$ cat config.mk
export PLATFORM = asap7
export DESIGN_NAME = alu_ctrl_seq
export DESIGN_NICKNAME = d
export VERILOG_FILES = /design/src/rtl/alu_pkg.sv /design/src/rtl/alu_muldiv_iter.sv /design/src/rtl/alu_ctrl_seq.sv
export SDC_FILE = /design/constraint.sdc
export NUM_CORES = 1
export LEC_CHECK = 0
export BUFFER_PORTS_ARGS = -buffer_cell BUFx2_ASAP7_75t_R
export CORE_ASPECT_RATIO = 1.4
export CORE_UTILIZATION = 29
export CORNER = TC
export DETAILED_ROUTE_END_ITERATION = 10
export PLACE_DENSITY = 0.78
export SLEW_MARGIN = 30
export SYNTH_ARGS = -nofsm -noshare
export SYNTH_HDL_FRONTEND = slang
export SYNTH_HIERARCHICAL = 1
export SYNTH_MINIMUM_KEEP_SIZE = 0
export SYNTH_SLANG_ARGS = --single-unit
$ cat constraint.sdc
# times in ps, capacitances in fF
create_clock -name clk -period 150 [get_ports clk]
set_input_delay 22.5 -clock clk [delete_from_list [all_inputs] [get_ports clk]]
set_output_delay 22.5 -clock clk [all_outputs]
set_load 10 [all_outputs]
$ cat src/rtl/alu_pkg.sv
// Shared op codes, control-field encodings, FSM states and the base decoder
// for the registered EX-stage ALU control sequencer.
package alu_pkg;

    localparam logic [4:0] OP_ADD   = 5'd0;
    localparam logic [4:0] OP_SUB   = 5'd1;
    localparam logic [4:0] OP_AND   = 5'd2;
    localparam logic [4:0] OP_OR    = 5'd3;
    localparam logic [4:0] OP_XOR   = 5'd4;
    localparam logic [4:0] OP_SLL   = 5'd5;
    localparam logic [4:0] OP_SRL   = 5'd6;
    localparam logic [4:0] OP_SRA   = 5'd7;
    localparam logic [4:0] OP_LUI   = 5'd8;
    localparam logic [4:0] OP_BEQ   = 5'd9;
    localparam logic [4:0] OP_BNE   = 5'd10;
    localparam logic [4:0] OP_BLT   = 5'd11;
    localparam logic [4:0] OP_BGE   = 5'd12;
    localparam logic [4:0] OP_JAL   = 5'd13;
    localparam logic [4:0] OP_JALR  = 5'd14;
    localparam logic [4:0] OP_MUL   = 5'd16;
    localparam logic [4:0] OP_MULHU = 5'd17;
    localparam logic [4:0] OP_DIV   = 5'd18;
    localparam logic [4:0] OP_DIVU  = 5'd19;
    localparam logic [4:0] OP_REM   = 5'd20;
    localparam logic [4:0] OP_REMU  = 5'd21;

    typedef enum logic [2:0] {
        AOP_ADDSUB = 3'b000,
        AOP_LOGIC  = 3'b001,
        AOP_SHIFT  = 3'b010,
        AOP_LUI    = 3'b011,
        AOP_MD     = 3'b100
    } aluop_e;

    typedef enum logic [1:0] {SH_NONE = 2'b00, SH_SLL = 2'b01, SH_SRL = 2'b10, SH_SRA = 2'b11} shift_e;
    typedef enum logic [1:0] {LG_NONE = 2'b00, LG_AND = 2'b01, LG_OR = 2'b10, LG_XOR = 2'b11} logic_e;
    typedef enum logic [1:0] {ST_IDLE = 2'b00, ST_CALC = 2'b01, ST_DONE = 2'b10} state_e;

    // Low three bits of op codes 16..21 map straight onto this encoding.
    typedef enum logic [2:0] {
        MD_MUL = 3'd0, MD_MULHU = 3'd1, MD_DIV = 3'd2,
        MD_DIVU = 3'd3, MD_REM = 3'd4, MD_REMU = 3'd5
    } md_op_e;

    typedef struct packed {
        logic   subsel;
        shift_e shift_sel;
        logic_e logic_sel;
        aluop_e aluop_sel;
    } ctrl_t;

    localparam ctrl_t CTRL_ZERO    = '{subsel: 1'b0, shift_sel: SH_NONE, logic_sel: LG_NONE, aluop_sel: AOP_ADDSUB};
    localparam ctrl_t CTRL_DEFAULT = '{subsel: 1'b1, shift_sel: SH_NONE, logic_sel: LG_NONE, aluop_sel: AOP_ADDSUB};
    localparam ctrl_t CTRL_MD      = '{subsel: 1'b0, shift_sel: SH_NONE, logic_sel: LG_NONE, aluop_sel: AOP_MD};

    function automatic ctrl_t decode_base(input logic [4:0] code);
        ctrl_t c;
        c = CTRL_ZERO;
        case (code)
            OP_ADD, OP_JAL, OP_JALR: c = CTRL_ZERO;
            OP_SUB, OP_BEQ, OP_BNE, OP_BLT, OP_BGE: c.subsel = 1'b1;
            OP_AND: begin c.logic_sel = LG_AND; c.aluop_sel = AOP_LOGIC; end
            OP_OR:  begin c.logic_sel = LG_OR;  c.aluop_sel = AOP_LOGIC; end
            OP_XOR: begin c.logic_sel = LG_XOR; c.aluop_sel = AOP_LOGIC; end
            OP_SLL: begin c.shift_sel = SH_SLL; c.aluop_sel = AOP_SHIFT; end
            OP_SRL: begin c.shift_sel = SH_SRL; c.aluop_sel = AOP_SHIFT; end
            OP_SRA: begin c.shift_sel = SH_SRA; c.aluop_sel = AOP_SHIFT; end
            OP_LUI: c.aluop_sel = AOP_LUI;
            default: c = CTRL_DEFAULT;
        endcase
        return c;
    endfunction

endpackage

$ cat src/rtl/alu_muldiv_iter.sv
// Iterative multiply/divide unit: one shift-add or restoring-subtract step per
// cycle, with divide-by-zero / signed-overflow short cuts and sign fix-up.
module alu_muldiv_iter
    import alu_pkg::*;
#(
    parameter int XLEN = 32
) (
    input  logic            clk,
    input  logic            rst,
    input  logic            start,
    input  logic            step,
    input  md_op_e          op,
    input  logic [XLEN-1:0] op_a,
    input  logic [XLEN-1:0] op_b,
    output logic            special,
    output logic            last,
    output logic [XLEN-1:0] result
);
    localparam int CNT_W = $clog2(XLEN);
    localparam logic [XLEN-1:0] MIN_NEG = {1'b1, {(XLEN-1){1'b0}}};

    logic [2*XLEN-1:0] acc_reg, acc_next;
    logic [XLEN-1:0]   opnd_reg, spec_res_reg, spec_res, abs_a, abs_b, quo, rem, fixed;
    logic [CNT_W-1:0]  cnt_reg;
    md_op_e            op_reg;
    logic              neg_q_reg, neg_r_reg, special_reg;
    logic              is_mul, is_signed, is_quot, div_zero, overflow, mul_active;
    logic [XLEN:0]     mul_sum, rem_sh, diff;

    assign is_mul    = (op == MD_MUL) || (op == MD_MULHU);
    assign is_signed = (op == MD_DIV) || (op == MD_REM);
    assign is_quot   = (op == MD_DIV) || (op == MD_DIVU);
    assign div_zero  = !is_mul && (op_b == '0);
    assign overflow  = is_signed && (op_a == MIN_NEG) && (op_b == '1);
    assign special   = div_zero || overflow;
    assign spec_res  = div_zero ? (is_quot ? '1 : op_a) : (is_quot ? MIN_NEG : '0);
    assign abs_a     = (is_signed && op_a[XLEN-1]) ? -op_a : op_a;
    assign abs_b     = (is_signed && op_b[XLEN-1]) ? -op_b : op_b;

    // acc_reg is {product high, multiplier} for multiply, {remainder, quotient} for divide.
    assign mul_active = (op_reg == MD_MUL) || (op_reg == MD_MULHU);
    assign mul_sum    = {1'b0, acc_reg[2*XLEN-1:XLEN]} + (acc_reg[0] ? {1'b0, opnd_reg} : '0);
    assign rem_sh     = {acc_reg[2*XLEN-1:XLEN], acc_reg[XLEN-1]};
    assign diff       = rem_sh - {1'b0, opnd_reg};

    always_comb begin
        acc_next = acc_reg;
        if (mul_active)
            acc_next = {mul_sum, acc_reg[XLEN-1:1]};
        else if (diff[XLEN])
            acc_next = {rem_sh[XLEN-1:0], acc_reg[XLEN-2:0], 1'b0};
        else
            acc_next = {diff[XLEN-1:0], acc_reg[XLEN-2:0], 1'b1};
    end

    assign quo = acc_reg[XLEN-1:0];
    assign rem = acc_reg[2*XLEN-1:XLEN];

    always_comb begin
        fixed = '0;
        case (op_reg)
            MD_MUL, MD_DIVU:   fixed = quo;
            MD_MULHU, MD_REMU: fixed = rem;
            MD_DIV:            fixed = neg_q_reg ? -quo : quo;
            MD_REM:            fixed = neg_r_reg ? -rem : rem;
            default:           fixed = '0;
        endcase
    end

    assign result = special_reg ? spec_res_reg : fixed;
    assign last   = (cnt_reg == CNT_W'(XLEN-1));

    always_ff @(posedge clk or posedge rst) begin
        if (rst) begin
            acc_reg      <= '0;
            opnd_reg     <= '0;
            cnt_reg      <= '0;
            op_reg       <= MD_MUL;
            neg_q_reg    <= 1'b0;
            neg_r_reg    <= 1'b0;
            special_reg  <= 1'b0;
            spec_res_reg <= '0;
        end else if (start) begin
            op_reg       <= op;
            acc_reg      <= {{XLEN{1'b0}}, (is_mul ? op_b : abs_a)};
            opnd_reg     <= is_mul ? op_a : abs_b;
            cnt_reg      <= '0;
            neg_q_reg    <= is_signed && (op_a[XLEN-1] ^ op_b[XLEN-1]);
            neg_r_reg    <= is_signed && op_a[XLEN-1];
            special_reg  <= special;
            spec_res_reg <= spec_res;
        end else if (step) begin
            acc_reg <= acc_next;
            cnt_reg <= cnt_reg + CNT_W'(1);
        end
    end

endmodule

$ cat src/rtl/alu_ctrl_seq.sv
// Registered ALU control decoder with optional iterative M-extension unit.
// Define ALU_MD_EN to build the multiply/divide path; otherwise codes 16-21 decode as default.
module alu_ctrl_seq
    import alu_pkg::*;
#(
    parameter int XLEN  = 32,
    parameter int SEL_W = 5
) (
    input  logic             clk,
    input  logic             rst,
    input  logic             flush,
    input  logic             in_valid,
    output logic             in_ready,
    input  logic [SEL_W-1:0] ALU_sel,
    input  logic [XLEN-1:0]  op_a,
    input  logic [XLEN-1:0]  op_b,
    output logic             out_valid,
    output logic             subsel,
    output logic [1:0]       shiftSel,
    output logic [1:0]       logicSel,
    output logic [2:0]       ALUop_sel,
    output logic [XLEN-1:0]  md_result,
    output logic             busy
);
    ctrl_t dec_ctrl, ctrl_reg;
    logic  out_valid_reg, sel_low, is_m_op, accept, md_done;

    // Codes wider than five bits are always outside the defined op space.
    assign sel_low  = ((ALU_sel >> 5) == '0);
    assign dec_ctrl = sel_low ? decode_base(ALU_sel[4:0]) : CTRL_DEFAULT;

`ifdef ALU_MD_EN
    state_e          state_reg, state_next;
    logic            md_start, md_step, md_special, md_last;
    logic [XLEN-1:0] md_res, md_result_reg;

    assign is_m_op = sel_low && (ALU_sel[4:0] >= OP_MUL) && (ALU_sel[4:0] <= OP_REMU);

    alu_muldiv_iter #(.XLEN(XLEN)) u_muldiv (
        .clk     (clk),
        .rst     (rst),
        .start   (md_start),
        .step    (md_step),
        .op      (md_op_e'(ALU_sel[2:0])),
        .op_a    (op_a),
        .op_b    (op_b),
        .special (md_special),
        .last    (md_last),
        .result  (md_res)
    );

    always_ff @(posedge clk or posedge rst) begin
        if (rst) state_reg <= ST_IDLE;
        else     state_reg <= state_next;
    end

    always_comb begin
        state_next = state_reg;
        in_ready   = 1'b0;
        busy       = 1'b0;
        accept     = 1'b0;
        md_start   = 1'b0;
        md_step    = 1'b0;
        md_done    = 1'b0;
        case (state_reg)
            ST_IDLE: begin
                in_ready = 1'b1;
                accept   = in_valid && !flush;
                if (accept && is_m_op) begin
                    md_start   = 1'b1;
                    state_next = md_special ? ST_DONE : ST_CALC;
                end
            end
            ST_CALC: begin
                busy    = 1'b1;
                md_step = !flush;
                if (md_last) state_next = ST_DONE;
            end
            ST_DONE: begin
                md_done    = !flush;
                state_next = ST_IDLE;
            end
            default: state_next = ST_IDLE;
        endcase
        if (flush) state_next = ST_IDLE;
    end

    always_ff @(posedge clk or posedge rst) begin
        if (rst)          md_result_reg <= '0;
        else if (md_done) md_result_reg <= md_res;
    end

    assign md_result = md_result_reg;
`else
    logic unused_md_ops;

    assign unused_md_ops = ^{op_a, op_b};
    assign is_m_op   = 1'b0;
    assign md_done   = 1'b0;
    assign accept    = in_valid && !flush;
    assign in_ready  = 1'b1;
    assign busy      = 1'b0;
    assign md_result = '0;
`endif

    always_ff @(posedge clk or posedge rst) begin
        if (rst) begin
            ctrl_reg      <= CTRL_ZERO;
            out_valid_reg <= 1'b0;
        end else begin
            out_valid_reg <= 1'b0;
            if (accept && !is_m_op) begin
                ctrl_reg      <= dec_ctrl;
                out_valid_reg <= 1'b1;
            end else if (md_done) begin
                ctrl_reg      <= CTRL_MD;
                out_valid_reg <= 1'b1;
            end
        end
    end

    assign out_valid = out_valid_reg;
    assign subsel    = ctrl_reg.subsel;
    assign shiftSel  = ctrl_reg.shift_sel;
    assign logicSel  = ctrl_reg.logic_sel;
    assign ALUop_sel = ctrl_reg.aluop_sel;

endmodule

-- Word level (Yosys, flattened, before mapping)
Index checks and enable logic that the tools add are counted.
- reductions and logical operators: 6
- shifts and indexed selects: 0
- equal/unequal tests: 9
- $mul: 0
- multiplexer cells: 6
- bitwise gates (word level): 0
- order comparisons: 0
- divide/modulo/power cells: 0
- add/sub/neg operators: 0
- operators with widths (operator ; count):
    equality test 5 x 3 -> 1 bit, second input constant ; 4
    case mux 2 bit (3 select lines) ; 3
    equality test 5 x 4 -> 1 bit, second input constant ; 3
    equality test 5 x 2 -> 1 bit, second input constant ; 2
    OR reduction 10 bit ; 1
    2-to-1 mux 8 bit ; 1
    OR reduction 3 bit ; 2
    logical NOT 5 bit ; 1
    2-to-1 mux 1 bit ; 2
    logical AND 1 bit ; 1
    logical NOT 1 bit ; 1
- logic and storage cells: 26
- flip-flop bits (word level): 9
- memories kept: 0
- output and inout port bits: 43
- latch bits: 0
- input bits: 73
- memory bits (read-only): 0
- RAM bits: 0

-- Depth between registers and ports, before layout
Gate-level depths: netlist of the first run.
- word-level depth: 4
- gate-level depth with buffers: 5

-- Worst setup path after synthesis of the first run
Ideal clock, no wire load.
- path type: register to register
- start point: register subsel (netlist name)
- end point: register ctrl_reg, in the netlist subsel
- library setup time: 23.4 ps
- setup slack: -10.5 ps
- stages on the path, launching flop included: 3
- path buffers: 0
- data arrival time: 137.0 ps
- path through: DFFASRHQNx1 > INVx1 > AO32x1
- RTL lines (what ; RTL line ; text):
    to (signal assigned) ; alu_ctrl_seq.sv:113 ; ctrl_reg <= dec_ctrl;
    to (decl) ; alu_ctrl_seq.sv:25 ; ctrl_t dec_ctrl, ctrl_reg;

-- Worst setup path after layout of the first run
- start point: register ctrl_reg, in the netlist ALUop_sel[1]
- end point: output port ALUop_sel[1]
- RTL lines (what ; RTL line ; text):
    to (decl) ; alu_ctrl_seq.sv:21 ; output logic [2:0] ALUop_sel,
No word-level cell between the ends.

==> impl_results.md, run 1 <==
* Crit path launch: ALUop_sel[1]
* Simple-gate share of the synthesized area at 16.9%
* Skew final at 0 ps
* Setup Crit Path Kind: register to primary output
* Adder-cell share of the synthesized area at 0%
* Xor/xnor cell area share of the yosys netlist at 3.21%
* MaxCap Viol Count at 0
* Ranking of synthesized cells by area: DFFASRHQNx1 (30%), BUFx2 (26%), INVx1 (6.1%), OR3x1 (3.5%), XOR2x2 (3.2%)
* CP Capture Type: primary output
* CP Capture Point: ALUop_sel[1]
* Clock Latency Late Sink at 37 ps
* Critical Path Fanout Max at 2
* Failing checks: setup timing
* DRT Pass-1 Iters at 2
* Reg2reg path depth at 4
* HP Class: input pin to async pin
* Maximum vdd drop at 4.93 mV
* Slew headroom at 80.5%
* Area Growth Syn to Fin at 38.3%
* CTS root buf: BUFx2
* Crit path DAT at 139 ps
* Synthesized area at 10.0 um2
* GRT overflow at 0
* 1st-iter DRT viols at 15
* R2r endpoint: logicSel[1]
* WHS at 13.6 ps
* Hpwl dp at 155 um
* Synth top area share at 30.3%
* Register area at 3.03 um2
* Post-synthesis sequential area ratio at 30.3%
* Leakage Power at 9.63 nW
* Outcome: finished with violations
* Synth area leader: DFFASRHQNx1
* Die ar. at 62.3 um2
* Main combinational cell family by area after synthesis: buffers and inverters
* Setup slack, reg-to-reg at 9 ps
* CTS tree: done
* Port Buf Inserts at 16
* Max H-tree Level at 1
* Final instance area at 13.8 um2
* Compound-gate portion of the synthesized area at 12.8%
* Cells after synthesis at 93
* Ratio of cells with drive above 1 in the final layout at 37.9%
* Pins Over Slew Limit at 0
* CP cell instances: INVx1 > BUFx6f
* I/O pin count at 116
* Synth cell types at 24
* Floorplan row count at 25
* Vias in the first global route at 710
* Core area at 33.2 um2
* Post-DR vias/cell at 3.88
* Placed Area at 12.1 um2
* Number of fill cells at 198
* Number of buffers created by CTS at 3
* Via count at 706
* N_diodes at 0
* Die Ht at 8.95 um
* Total Wirelength at 171 um
* Worst setup SP type: register
* Worst-Margin Slew at 62.5 ps
* CTS max path bufs at 2
* NumNets Final at 207
* F_max at 6.21 GHz
* Syn avg cell area at 0.108 um2
* First-pass GRT wire length at 275 um
* Data required, critical path at 128 ps
* Final Hold Violating Endpoints at 0
* Multi-input logic area at 3.30 um2
* Die width at 6.96 um
* RSZ-0062 raised after global routing: yes
* CP peak stage delay at 61 ps
* Worst-path clk slew at 14 ps
* Initial core utilization at 30.2%
* Number of synthesis warnings at 32
* Setup Viol. Count Final at 8
* Remaining DRCs at 0
* Seq cells post-synth at 8
* Final worst slack at -11.1 ps
* Post-route minimum period at 161 ps
* R2r startpoint: logicSel[1]
* DRT antenna net count at 0
* Routed wire per std cell at 0.940 um
* Tcrit/Tclk final at 107%
* Crit path max-delay cell type: DFFASRHQNx1
* CTS sink cnt at 8
* RD Place Congestion at 0.483
* Largest net degree at the start of global routing at 10
* All-Layer GR Usage at 3.54%
* Power density cells at 17700 nW/um2
## how the worst min path moves through the flow
| stage | endpoint | slack [ps] | depth (start not counted) |
|---|---|---|---|
| final | ALUop_sel[0] | 14 | 3 |
| after global routing | subsel | 14 | 3 |
| after CTS | out_valid | 14 | 3 |
| after detailed placement | shiftSel[1] | 38 | 2 |
| after global placement | subsel | 38 | 2 |
| after floorplan | ALUop_sel[0] | 18 | 1 |
## stage by stage
stage	worst slack [ps]	utilization [%]	total power, W	setup TNS, ps	std cells
after floorplan	0.403	-	0.000184	0	134
after global placement	-22.3	36.4	0.000183	-108	168
after detailed placement	-23.0	36.4	0.000183	-110	168
after CTS	-12.6	40.7	0.000240	-68.6	178
after global routing	-18.3	41.7	0.000253	-102	182
final	-11.1	41.7	0.000245	-60.9	182
## cell usage after synthesis, drive strengths merged
cell type,count
OR4,1
BUF,38
AOI21,1
DFFASRHQN,8
OR3,4
NOR2,4
AND4,3
AND3,3
TIELO,1
AO32,1
OR2,1
OAI21,1
TIEHI,1
AO21,3
OA21,2
AOI211,1
NAND2,1
AOI22,2
XOR2,2
INV,15
## power breakdown
part	internal [W]	switching (W)
Sequential	0.0000539	0.00000304
Combinational	0.0000408	0.000107
Clock	0.0000204	0.0000193
Total	0.000115	0.000130
## timing repair
action | in CTS | in global routing
gates resized for setup | 26 | 0
hold buffers | 1 | 0
hold endpoints to repair | 8 | 0
setup endpoints to repair | 8 | 8
setup buffers | 6 | 4
## layout by cell type, fill, tap and decap left out
cell         instances
TIELOx1             34
BUFx3               16
BUFx2               12
INVx1               10
TIEHIx1              9
DFFASRHQNx1          8
BUFx6f               8
INVx2                5
OR3x1                4
NOR2x1               3
AO21x1               3
AND3x1               3
XOR2x2               2
AOI22x1              2
AND4x1               2
OA21x2               2
NAND2x2              1
AND4x2               1
NOR2x2               1
OAI21x1              1
OR4x2                1
AOI21x1              1
OR2x2                1
AOI211x1             1
AO32x1               1
## worst max-delay path: cells and delay by family, from the launching register on
kind                   cells  cell delay, ps
DFF                        1              61
buffers and inverters      2              40
## cell type report
class / instances / area share (%)
well taps: 50 / 10.5
repair buffers: 33 / 23.3
multi-input cells: 30 / 23.8
flip-flops and latches: 8 / 21.9
clock buffers: 3 / 1.58
inverters: 15 / 5.27
tie cells: 43 / 13.6
## kinds of logic (layout without fill, tap and decap cells)
group                  count (synthesis)  count (layout)
buffers and inverters                 53              51
other                                  2              43
AO/OA/AOI/OAI                         11              11
XOR/XNOR                               2               2
flip-flops                             8               8
AND/OR/NAND/NOR                       17              17
## routing by layer
metal  routed length (um)  vias to the layer above  global-route usage, %
M1                      -                      290                      -
M5                     22                        0                   4.04
M2                     60                      334                   6.49
M7                      0                        -                      0
M3                     65                       58                   5.75
M6                      0                        0                      0
M4                     23                       24                   1.52
(Power assumes the default switching activity.)
==> run 2, diff against run 1 <==
--- a/config.mk
+++ b/config.mk
@@ -6,11 +6,12 @@
 export NUM_CORES = 1
 export LEC_CHECK = 0
 export BUFFER_PORTS_ARGS = -buffer_cell BUFx2_ASAP7_75t_R
+export CAP_MARGIN = 20
 export CORE_ASPECT_RATIO = 1.4
-export CORE_UTILIZATION = 29
+export CORE_UTILIZATION = 32
 export CORNER = TC
 export DETAILED_ROUTE_END_ITERATION = 10
-export PLACE_DENSITY = 0.78
+export PLACE_DENSITY = 0.82
 export SLEW_MARGIN = 30
 export SYNTH_ARGS = -nofsm -noshare
 export SYNTH_HDL_FRONTEND = slang
==> constraint.sdc (replaced) <==
# times in ps, capacitances in fF
create_clock -name clk -period 165 [get_ports clk]
set_input_delay 24.75 -clock clk [delete_from_list [all_inputs] [get_ports clk]]
set_output_delay 24.75 -clock clk [all_outputs]
set_load 10 [all_outputs]
==> run 2 against run 1 <==
The flow now finishes without violations; design area decreased by 4.1%; clock power decreased by 9.8%; hold slack improved by 2.3 ps; combinational power decreased by 12%; non-clock buffer count decreased by 5; global-route usage increased by 0.17 points; flip-flop and latch count unchanged; largest cell class unchanged.
==> impl_results.md, run 2 (synthesis gave the netlist of run 1 again) <==
* Outcome: complete, no violations (was finished with violations)
* CP Capture Point: shiftSel[1] (was ALUop_sel[1])
* N_diodes at 0 (unchanged)
* Reg2reg path depth at 3 (was 4)
* Port Buf Inserts at 16 (unchanged)
* Power density cells at 16400 nW/um2 (was 17700 nW/um2)
* Tcrit/Tclk final at 99.4%
* R2r startpoint: shiftSel[1] (was logicSel[1])
* Die ar. at 57.9 um2 (was 62.3 um2)
* Placed Area at 11.8 um2 (was 12.1 um2)
* Int Pwr at 0.000101 W (was 0.000115 W)
* Hpwl dp at 142 um (was 155 um)
* Clock power frac at 16.5% (was 16.2%)
* CTS sink cnt at 8 (unchanged)
* DRT Pass-1 Iters at 2 (unchanged)
* Maximum vdd drop at 4.81 mV (was 4.93 mV)
* Setup TNS at 0 ps (was -60.9 ps)
* HP Class: input pin to async pin (unchanged)
* CTS max path bufs at 2 (unchanged)
* Remaining DRCs at 0 (unchanged)
* MaxCap Viol Count at 0 (unchanged)
* Skew final at 0 ps (unchanged)
* GRT overflow at 0 (unchanged)
* Max H-tree Level at 1 (unchanged)
* Setup Viol. Count Final at 0 (was 8)
* WHS at 15.9 ps (was 13.6 ps)
* Setup Crit Path Kind: register to primary output (unchanged)
* Die width at 6.73 um (was 6.96 um)
* First-pass GRT wire length at 274 um (was 275 um)
* Worst-Margin Slew at 62.1 ps (was 62.5 ps)
* # placed instances at 164 (was 168)
* I/O pin count at 116 (unchanged)
* Sequential power share at 23.7% (was 23.3%)
* Crit path launch: shiftSel[1] (was ALUop_sel[1])
* 1st-iter DRT viols at 4 (was 15)
* Largest net degree at the start of global routing at 10 (unchanged)
* All-Layer GR Usage at 3.71% (was 3.54%)
* RD Place Congestion at 0.483 (about the same)
* Crit path max-delay cell type: DFFASRHQNx1 (unchanged)
* Via count at 673 (was 706)
* RSZ-0062 raised after global routing: yes (unchanged)
* Setup slack, reg-to-reg at 37 ps (was 9 ps)
* Tot Pwr at 0.000217 W (was 0.000245 W)
* Vias in the first global route at 724 (was 710)
* Switching share of power at 53.7% (was 53.0%)
* Floorplan row count at 24 (was 25)
* Number of buffers created by CTS at 3 (unchanged)
* Leakage Power at 8.86 nW (was 9.63 nW)
* DRT M2 WL at 44 um (was 60 um)
* CP cell instances: INVx1 > BUFx6f (unchanged)
* CP Capture Type: primary output (unchanged)
* Initial core utilization at 32.9% (was 30.2%)
* Ratio of cells with drive above 1 in the final layout at 34.6% (was 37.9%)
* Routed wire per std cell at 0.966 um (was 0.940 um)
* DRT antenna net count at 0 (unchanged)
* M4 Wirelength at 38 um (was 23 um)
* Post-DR vias/cell at 3.85 (was 3.88)
* Worst-path clk slew at 14 ps (about the same)
* F_max at 6.10 GHz
* Slew headroom at 80.6% (was 80.5%)
* Switching Power at 0.000117 W (was 0.000130 W)
* Die Ht at 8.62 um (was 8.95 um)
* CTS tree: done (unchanged)
* Area Growth Syn to Fin at 32.7% (was 38.3%)
* Most common cell after layout, fill and taps aside: TIELOx1 (unchanged)
* Most frequent cells in the layout: TIELOx1 (34), BUFx2 (12), BUFx3 (12) (was TIELOx1 (34), BUFx3 (16), BUFx2 (12))
* R2r endpoint: shiftSel[1] (was logicSel[1])
* Post-route minimum period at 164 ps
* Pins Over Slew Limit at 0 (unchanged)
* Crit path DAT at 139 ps (about the same)
* Worst setup SP type: register (unchanged)
* CTS root buf: BUFx2 (unchanged)
* Critical Path Fanout Max at 2 (unchanged)
* M3 wire length at 71 um (was 65 um)
* Final Hold Violating Endpoints at 0 (unchanged)
* Data required, critical path at 140 ps (was 128 ps)
* Combinational power share at 59.8% (was 60.5%)
* NumNets Final at 202 (was 207)
* Total Wirelength at 169 um (was 171 um)
* Post-route insts no fill at 175 (was 182)
* Core area at 30.4 um2 (was 33.2 um2)
* CP peak stage delay at 60 ps (was 61 ps)
* Final instance area at 13.3 um2 (was 13.8 um2)
* Clock Latency Late Sink at 37 ps (about the same)
==> run 2: cell count changes in the layout (fill, tap and decap cells not counted), sizes merged <==
cell / before / now
BUF: 36 / 31
==> run 2: stage by stage <==
stage | setup slack [ps] | utilization (%)
3_3_place_gp | -11.9 | 38.7
2_1_floorplan | 4.53 | -
6_report | 1.03 | 43.6
5_1_grt | -6.52 | 43.6
3_5_place_dp | -12.9 | 38.7
4_1_cts | 0.495 | 41.9
==> run 2: routing by layer <==
| metal | share of wire, % | global-route usage [%] |
|---|---|---|
| M6 | 0 | 0 |
| M7 | 0 | 0 |
| M4 | 22 | 3.04 |
| M5 | 8.9 | 3.13 |
| M2 | 26 | 5.85 |
| M3 | 42 | 6.49 |
==> run 2: cell type report <==
cell class / count / area [um2]
Fill cell: 184 / 17.2
Multi-Input combinational cell: 30 / 3.30
Sequential cell: 8 / 3.03
Timing Repair Buffer: 28 / 2.73
Tie cell: 43 / 1.88
Tap cell: 48 / 1.40
Inverter: 15 / 0.714
Clock buffer: 3 / 0.219
==> run 2: timing repair <==
| action | in CTS | in global routing |
|---|---|---|
| setup buffers | 3 | 4 |
| endpoints found under the setup margin | 8 | 7 |
| endpoints found under the hold margin | 8 | 0 |
| hold buffers | 1 | 0 |
| gates resized for setup | 18 | 7 |
==> run 2: critical path: cells and delay by family (launching register included) <==
| family | cells | cell delay, ps |
|---|---|---|
| buffers and inverters | 2 | 41 |
| flip-flops | 1 | 60 |
==> run 2: worst min path at each step <==
stage                     slack, ps  start  cells past startpoint           end
after CTS                        16    rst                      3  ALUop_sel[0]
after detailed placement         40    rst                      2   logicSel[1]
after global routing             17    rst                      3  ALUop_sel[0]
final                            16    rst                      3  ALUop_sel[0]
after floorplan                  20    rst                      1  ALUop_sel[0]
after global placement           40    rst                      2  ALUop_sel[0]
==> run 2: power by group through the flow <==
stage          logic (W)  registers [W]  clock network (W)
6_report        0.000130      0.0000516          0.0000358
5_1_grt         0.000134      0.0000519          0.0000387
4_1_cts         0.000123      0.0000512          0.0000368
3_5_place_dp    0.000112      0.0000528                  0
3_3_place_gp    0.000112      0.0000527                  0
2_1_floorplan   0.000114      0.0000524                  0
==> run 3, diff against run 2 <==
--- a/config.mk
+++ b/config.mk
@@ -8,10 +8,10 @@
 export BUFFER_PORTS_ARGS = -buffer_cell BUFx2_ASAP7_75t_R
 export CAP_MARGIN = 20
 export CORE_ASPECT_RATIO = 1.4
-export CORE_UTILIZATION = 32
+export CORE_UTILIZATION = 30
 export CORNER = TC
 export DETAILED_ROUTE_END_ITERATION = 10
-export PLACE_DENSITY = 0.82
+export PLACE_DENSITY = 0.78
 export SLEW_MARGIN = 30
 export SYNTH_ARGS = -nofsm -noshare
 export SYNTH_HDL_FRONTEND = slang
==> run 3 against run 2 <==
Sequential share of layout area grew 0.20 points; combinational power barely moved; clock power hardly changed; highest routed layer unchanged; critical path type unchanged.
==> impl_results.md, run 3 (synthesis gave the netlist of run 1 again) <==
* Most Crowded Layer GR: M2 (was M3)
* Critical Path Fanout Max at 2 (unchanged)
* M3 Use GR at 5.37% (was 6.49%)
* Die ar. at 60.7 um2 (was 57.9 um2)
* Final Hold Violating Endpoints at 0 (unchanged)
* Area Growth Syn to Fin at 31.5% (was 32.7%)
* MaxCap Viol Count at 0 (unchanged)
* M2 Track Usage GR at 7.73% (was 5.85%)
* F_max at 6.10 GHz (about the same)
* Post-route insts no fill at 175 (unchanged)
* Hpwl dp at 149 um (was 142 um)
* Initial core utilization at 30.8% (was 32.9%)
* Worst-path clk slew at 14 ps (about the same)
* RSZ-0062 raised after global routing: yes (unchanged)
* Final instance area at 13.2 um2 (was 13.3 um2)
* Clock Latency Late Sink at 36 ps (was 37 ps)
* Leakage Power at 8.58 nW (was 8.86 nW)
* Crit path DAT at 139 ps (about the same)
* Data required, critical path at 140 ps (about the same)
* Vias in the first global route at 680 (was 724)
* Largest net degree at the start of global routing at 10 (unchanged)
* NumNets Final at 200 (was 202)
* # placed instances at 167 (was 164)
* Post-route minimum period at 164 ps (about the same)
* M4 Usage GRT at 1.61% (was 3.04%)
* Setup slack, reg-to-reg at 40 ps (was 37 ps)
* Tcrit/Tclk final at 99.3% (was 99.4%)
* Die width at 6.88 um (was 6.73 um)
* GRT overflow at 0 (unchanged)
* Port Buf Inserts at 16 (unchanged)
* DRT Pass-1 Iters at 1 (was 2)
* Via count at 693 (was 673)
* N_diodes at 0 (unchanged)
* Remaining DRCs at 0 (unchanged)
* Ratio of cells with drive above 1 in the final layout at 33.6% (was 34.6%)
* RD Place Congestion at 0.482 (was 0.483)
* CTS max path bufs at 2 (unchanged)
* Total Wirelength at 168 um (was 169 um)
* Floorplan row count at 25 (was 24)
* Die Ht at 8.83 um (was 8.62 um)
* Power density cells at 16300 nW/um2 (was 16400 nW/um2)
* CTS sink cnt at 8 (unchanged)
* Routed wire per std cell at 0.960 um (was 0.966 um)
* Slew headroom at 80.7% (was 80.6%)
* All-Layer GR Usage at 3.69% (was 3.71%)
* Most common cell after layout, fill and taps aside: TIELOx1 (unchanged)
* Worst-Margin Slew at 61.8 ps (was 62.1 ps)
* Worst setup SP type: register (unchanged)
* Number of buffers created by CTS at 3 (unchanged)
* DRT antenna net count at 0 (unchanged)
* Setup Viol. Count Final at 0 (unchanged)
* Setup TNS at 0 ps (unchanged)
* CTS tree: done (unchanged)
* Pins Over Slew Limit at 0 (unchanged)
* I/O pin count at 116 (unchanged)
* CTS root buf: BUFx2 (unchanged)
* Maximum vdd drop at 4.25 mV (was 4.81 mV)
* Post-DR vias/cell at 3.96 (was 3.85)
* Tot Pwr at 0.000214 W (was 0.000217 W)
* HP Class: input pin to async pin (unchanged)
* Skew final at 0 ps (unchanged)
* First-pass GRT wire length at 281 um (was 274 um)
* Max H-tree Level at 1 (unchanged)
* Most frequent cells in the layout: TIELOx1 (34), BUFx2 (12), INVx1 (11) (was TIELOx1 (34), BUFx2 (12), BUFx3 (12))
* 1st-iter DRT viols at 0 (was 4)
* Placed Area at 11.9 um2 (was 11.8 um2)
* Setup Crit Path Kind: register to primary output (unchanged)
* Core area at 32.4 um2 (was 30.4 um2)
* Number of fill cells at 199 (was 184)
* CP Capture Type: primary output (unchanged)
* Outcome: complete, no violations (unchanged)
run 3: changes by cell type in the layout (fill, tap and decap cells not counted):
cell / delta
BUFx3: -2
run 3: layer usage:
layer / wire [um] / part of all wire (%) / vias up
M1: - / - / 276
M2: 64 / 38 / 329
M3: 65 / 39 / 66
M4: 19 / 11 / 22
M5: 19 / 11 / 0
M6: 0 / 0 / 0
M7: 0 / 0 / -
run 3: cell type report:
type	instances	area, um2	area share, %
tie cells	43	1.88	14.3
clock buffers	3	0.219	1.66
multi-input cells	30	3.30	25.1
inverters	15	0.714	5.43
flip-flops and latches	8	3.03	23.1
repair buffers	26	2.55	19.4
well taps	50	1.46	11.1
run 3: path summary, 6_finish.rpt:
kind / startpoint / endpoint / cells after the start
max in group asynchronous: rst / ALUop_sel[0] / 3
hold reg to reg: ALUop_sel[0] / ALUop_sel[0] / 2
min in group clk: in_valid / shiftSel[0] / 3
setup / recovery: ALUop_sel[1] / ALUop_sel[1] / 2
hold / removal: rst / out_valid / 3
setup reg to reg: logicSel[0] / logicSel[0] / 3
run 3: where the power goes:
| group | internal (W) | switching, W | leakage, nW | total [W] |
|---|---|---|---|---|
| clock | 0.0000185 | 0.0000171 | 0.205 | 0.0000356 |
| combinational | 0.0000310 | 0.0000961 | 7.07 | 0.000127 |
| sequential | 0.0000490 | 0.00000254 | 1.31 | 0.0000516 |
| total | 0.0000986 | 0.000116 | 8.58 | 0.000214 |
run 3: timing repair:
action	4_1_cts	5_1_grt
hold buffers	1	0
gates cloned	0	0
setup buffers	3	1
setup endpoints to repair	8	7
resized for setup	18	7
hold endpoints to repair	8	0
run 3: worst max-delay path: stages (launching register included):
cell         delay [ps]
DFFASRHQNx1          61
INVx1                16
BUFx6f               24
run 3: metrics by stage:
stage          hold slack (ps)  setup WS (ps)  utilization, %
5_1_grt                   15.9          -6.08            40.5
6_report                  16.1           1.13            40.5
3_3_place_gp              40.0          -11.9            36.8
4_1_cts                   16.3          0.101            39.8
3_5_place_dp              40.0          -13.0            36.8
2_1_floorplan             20.3           4.53               -
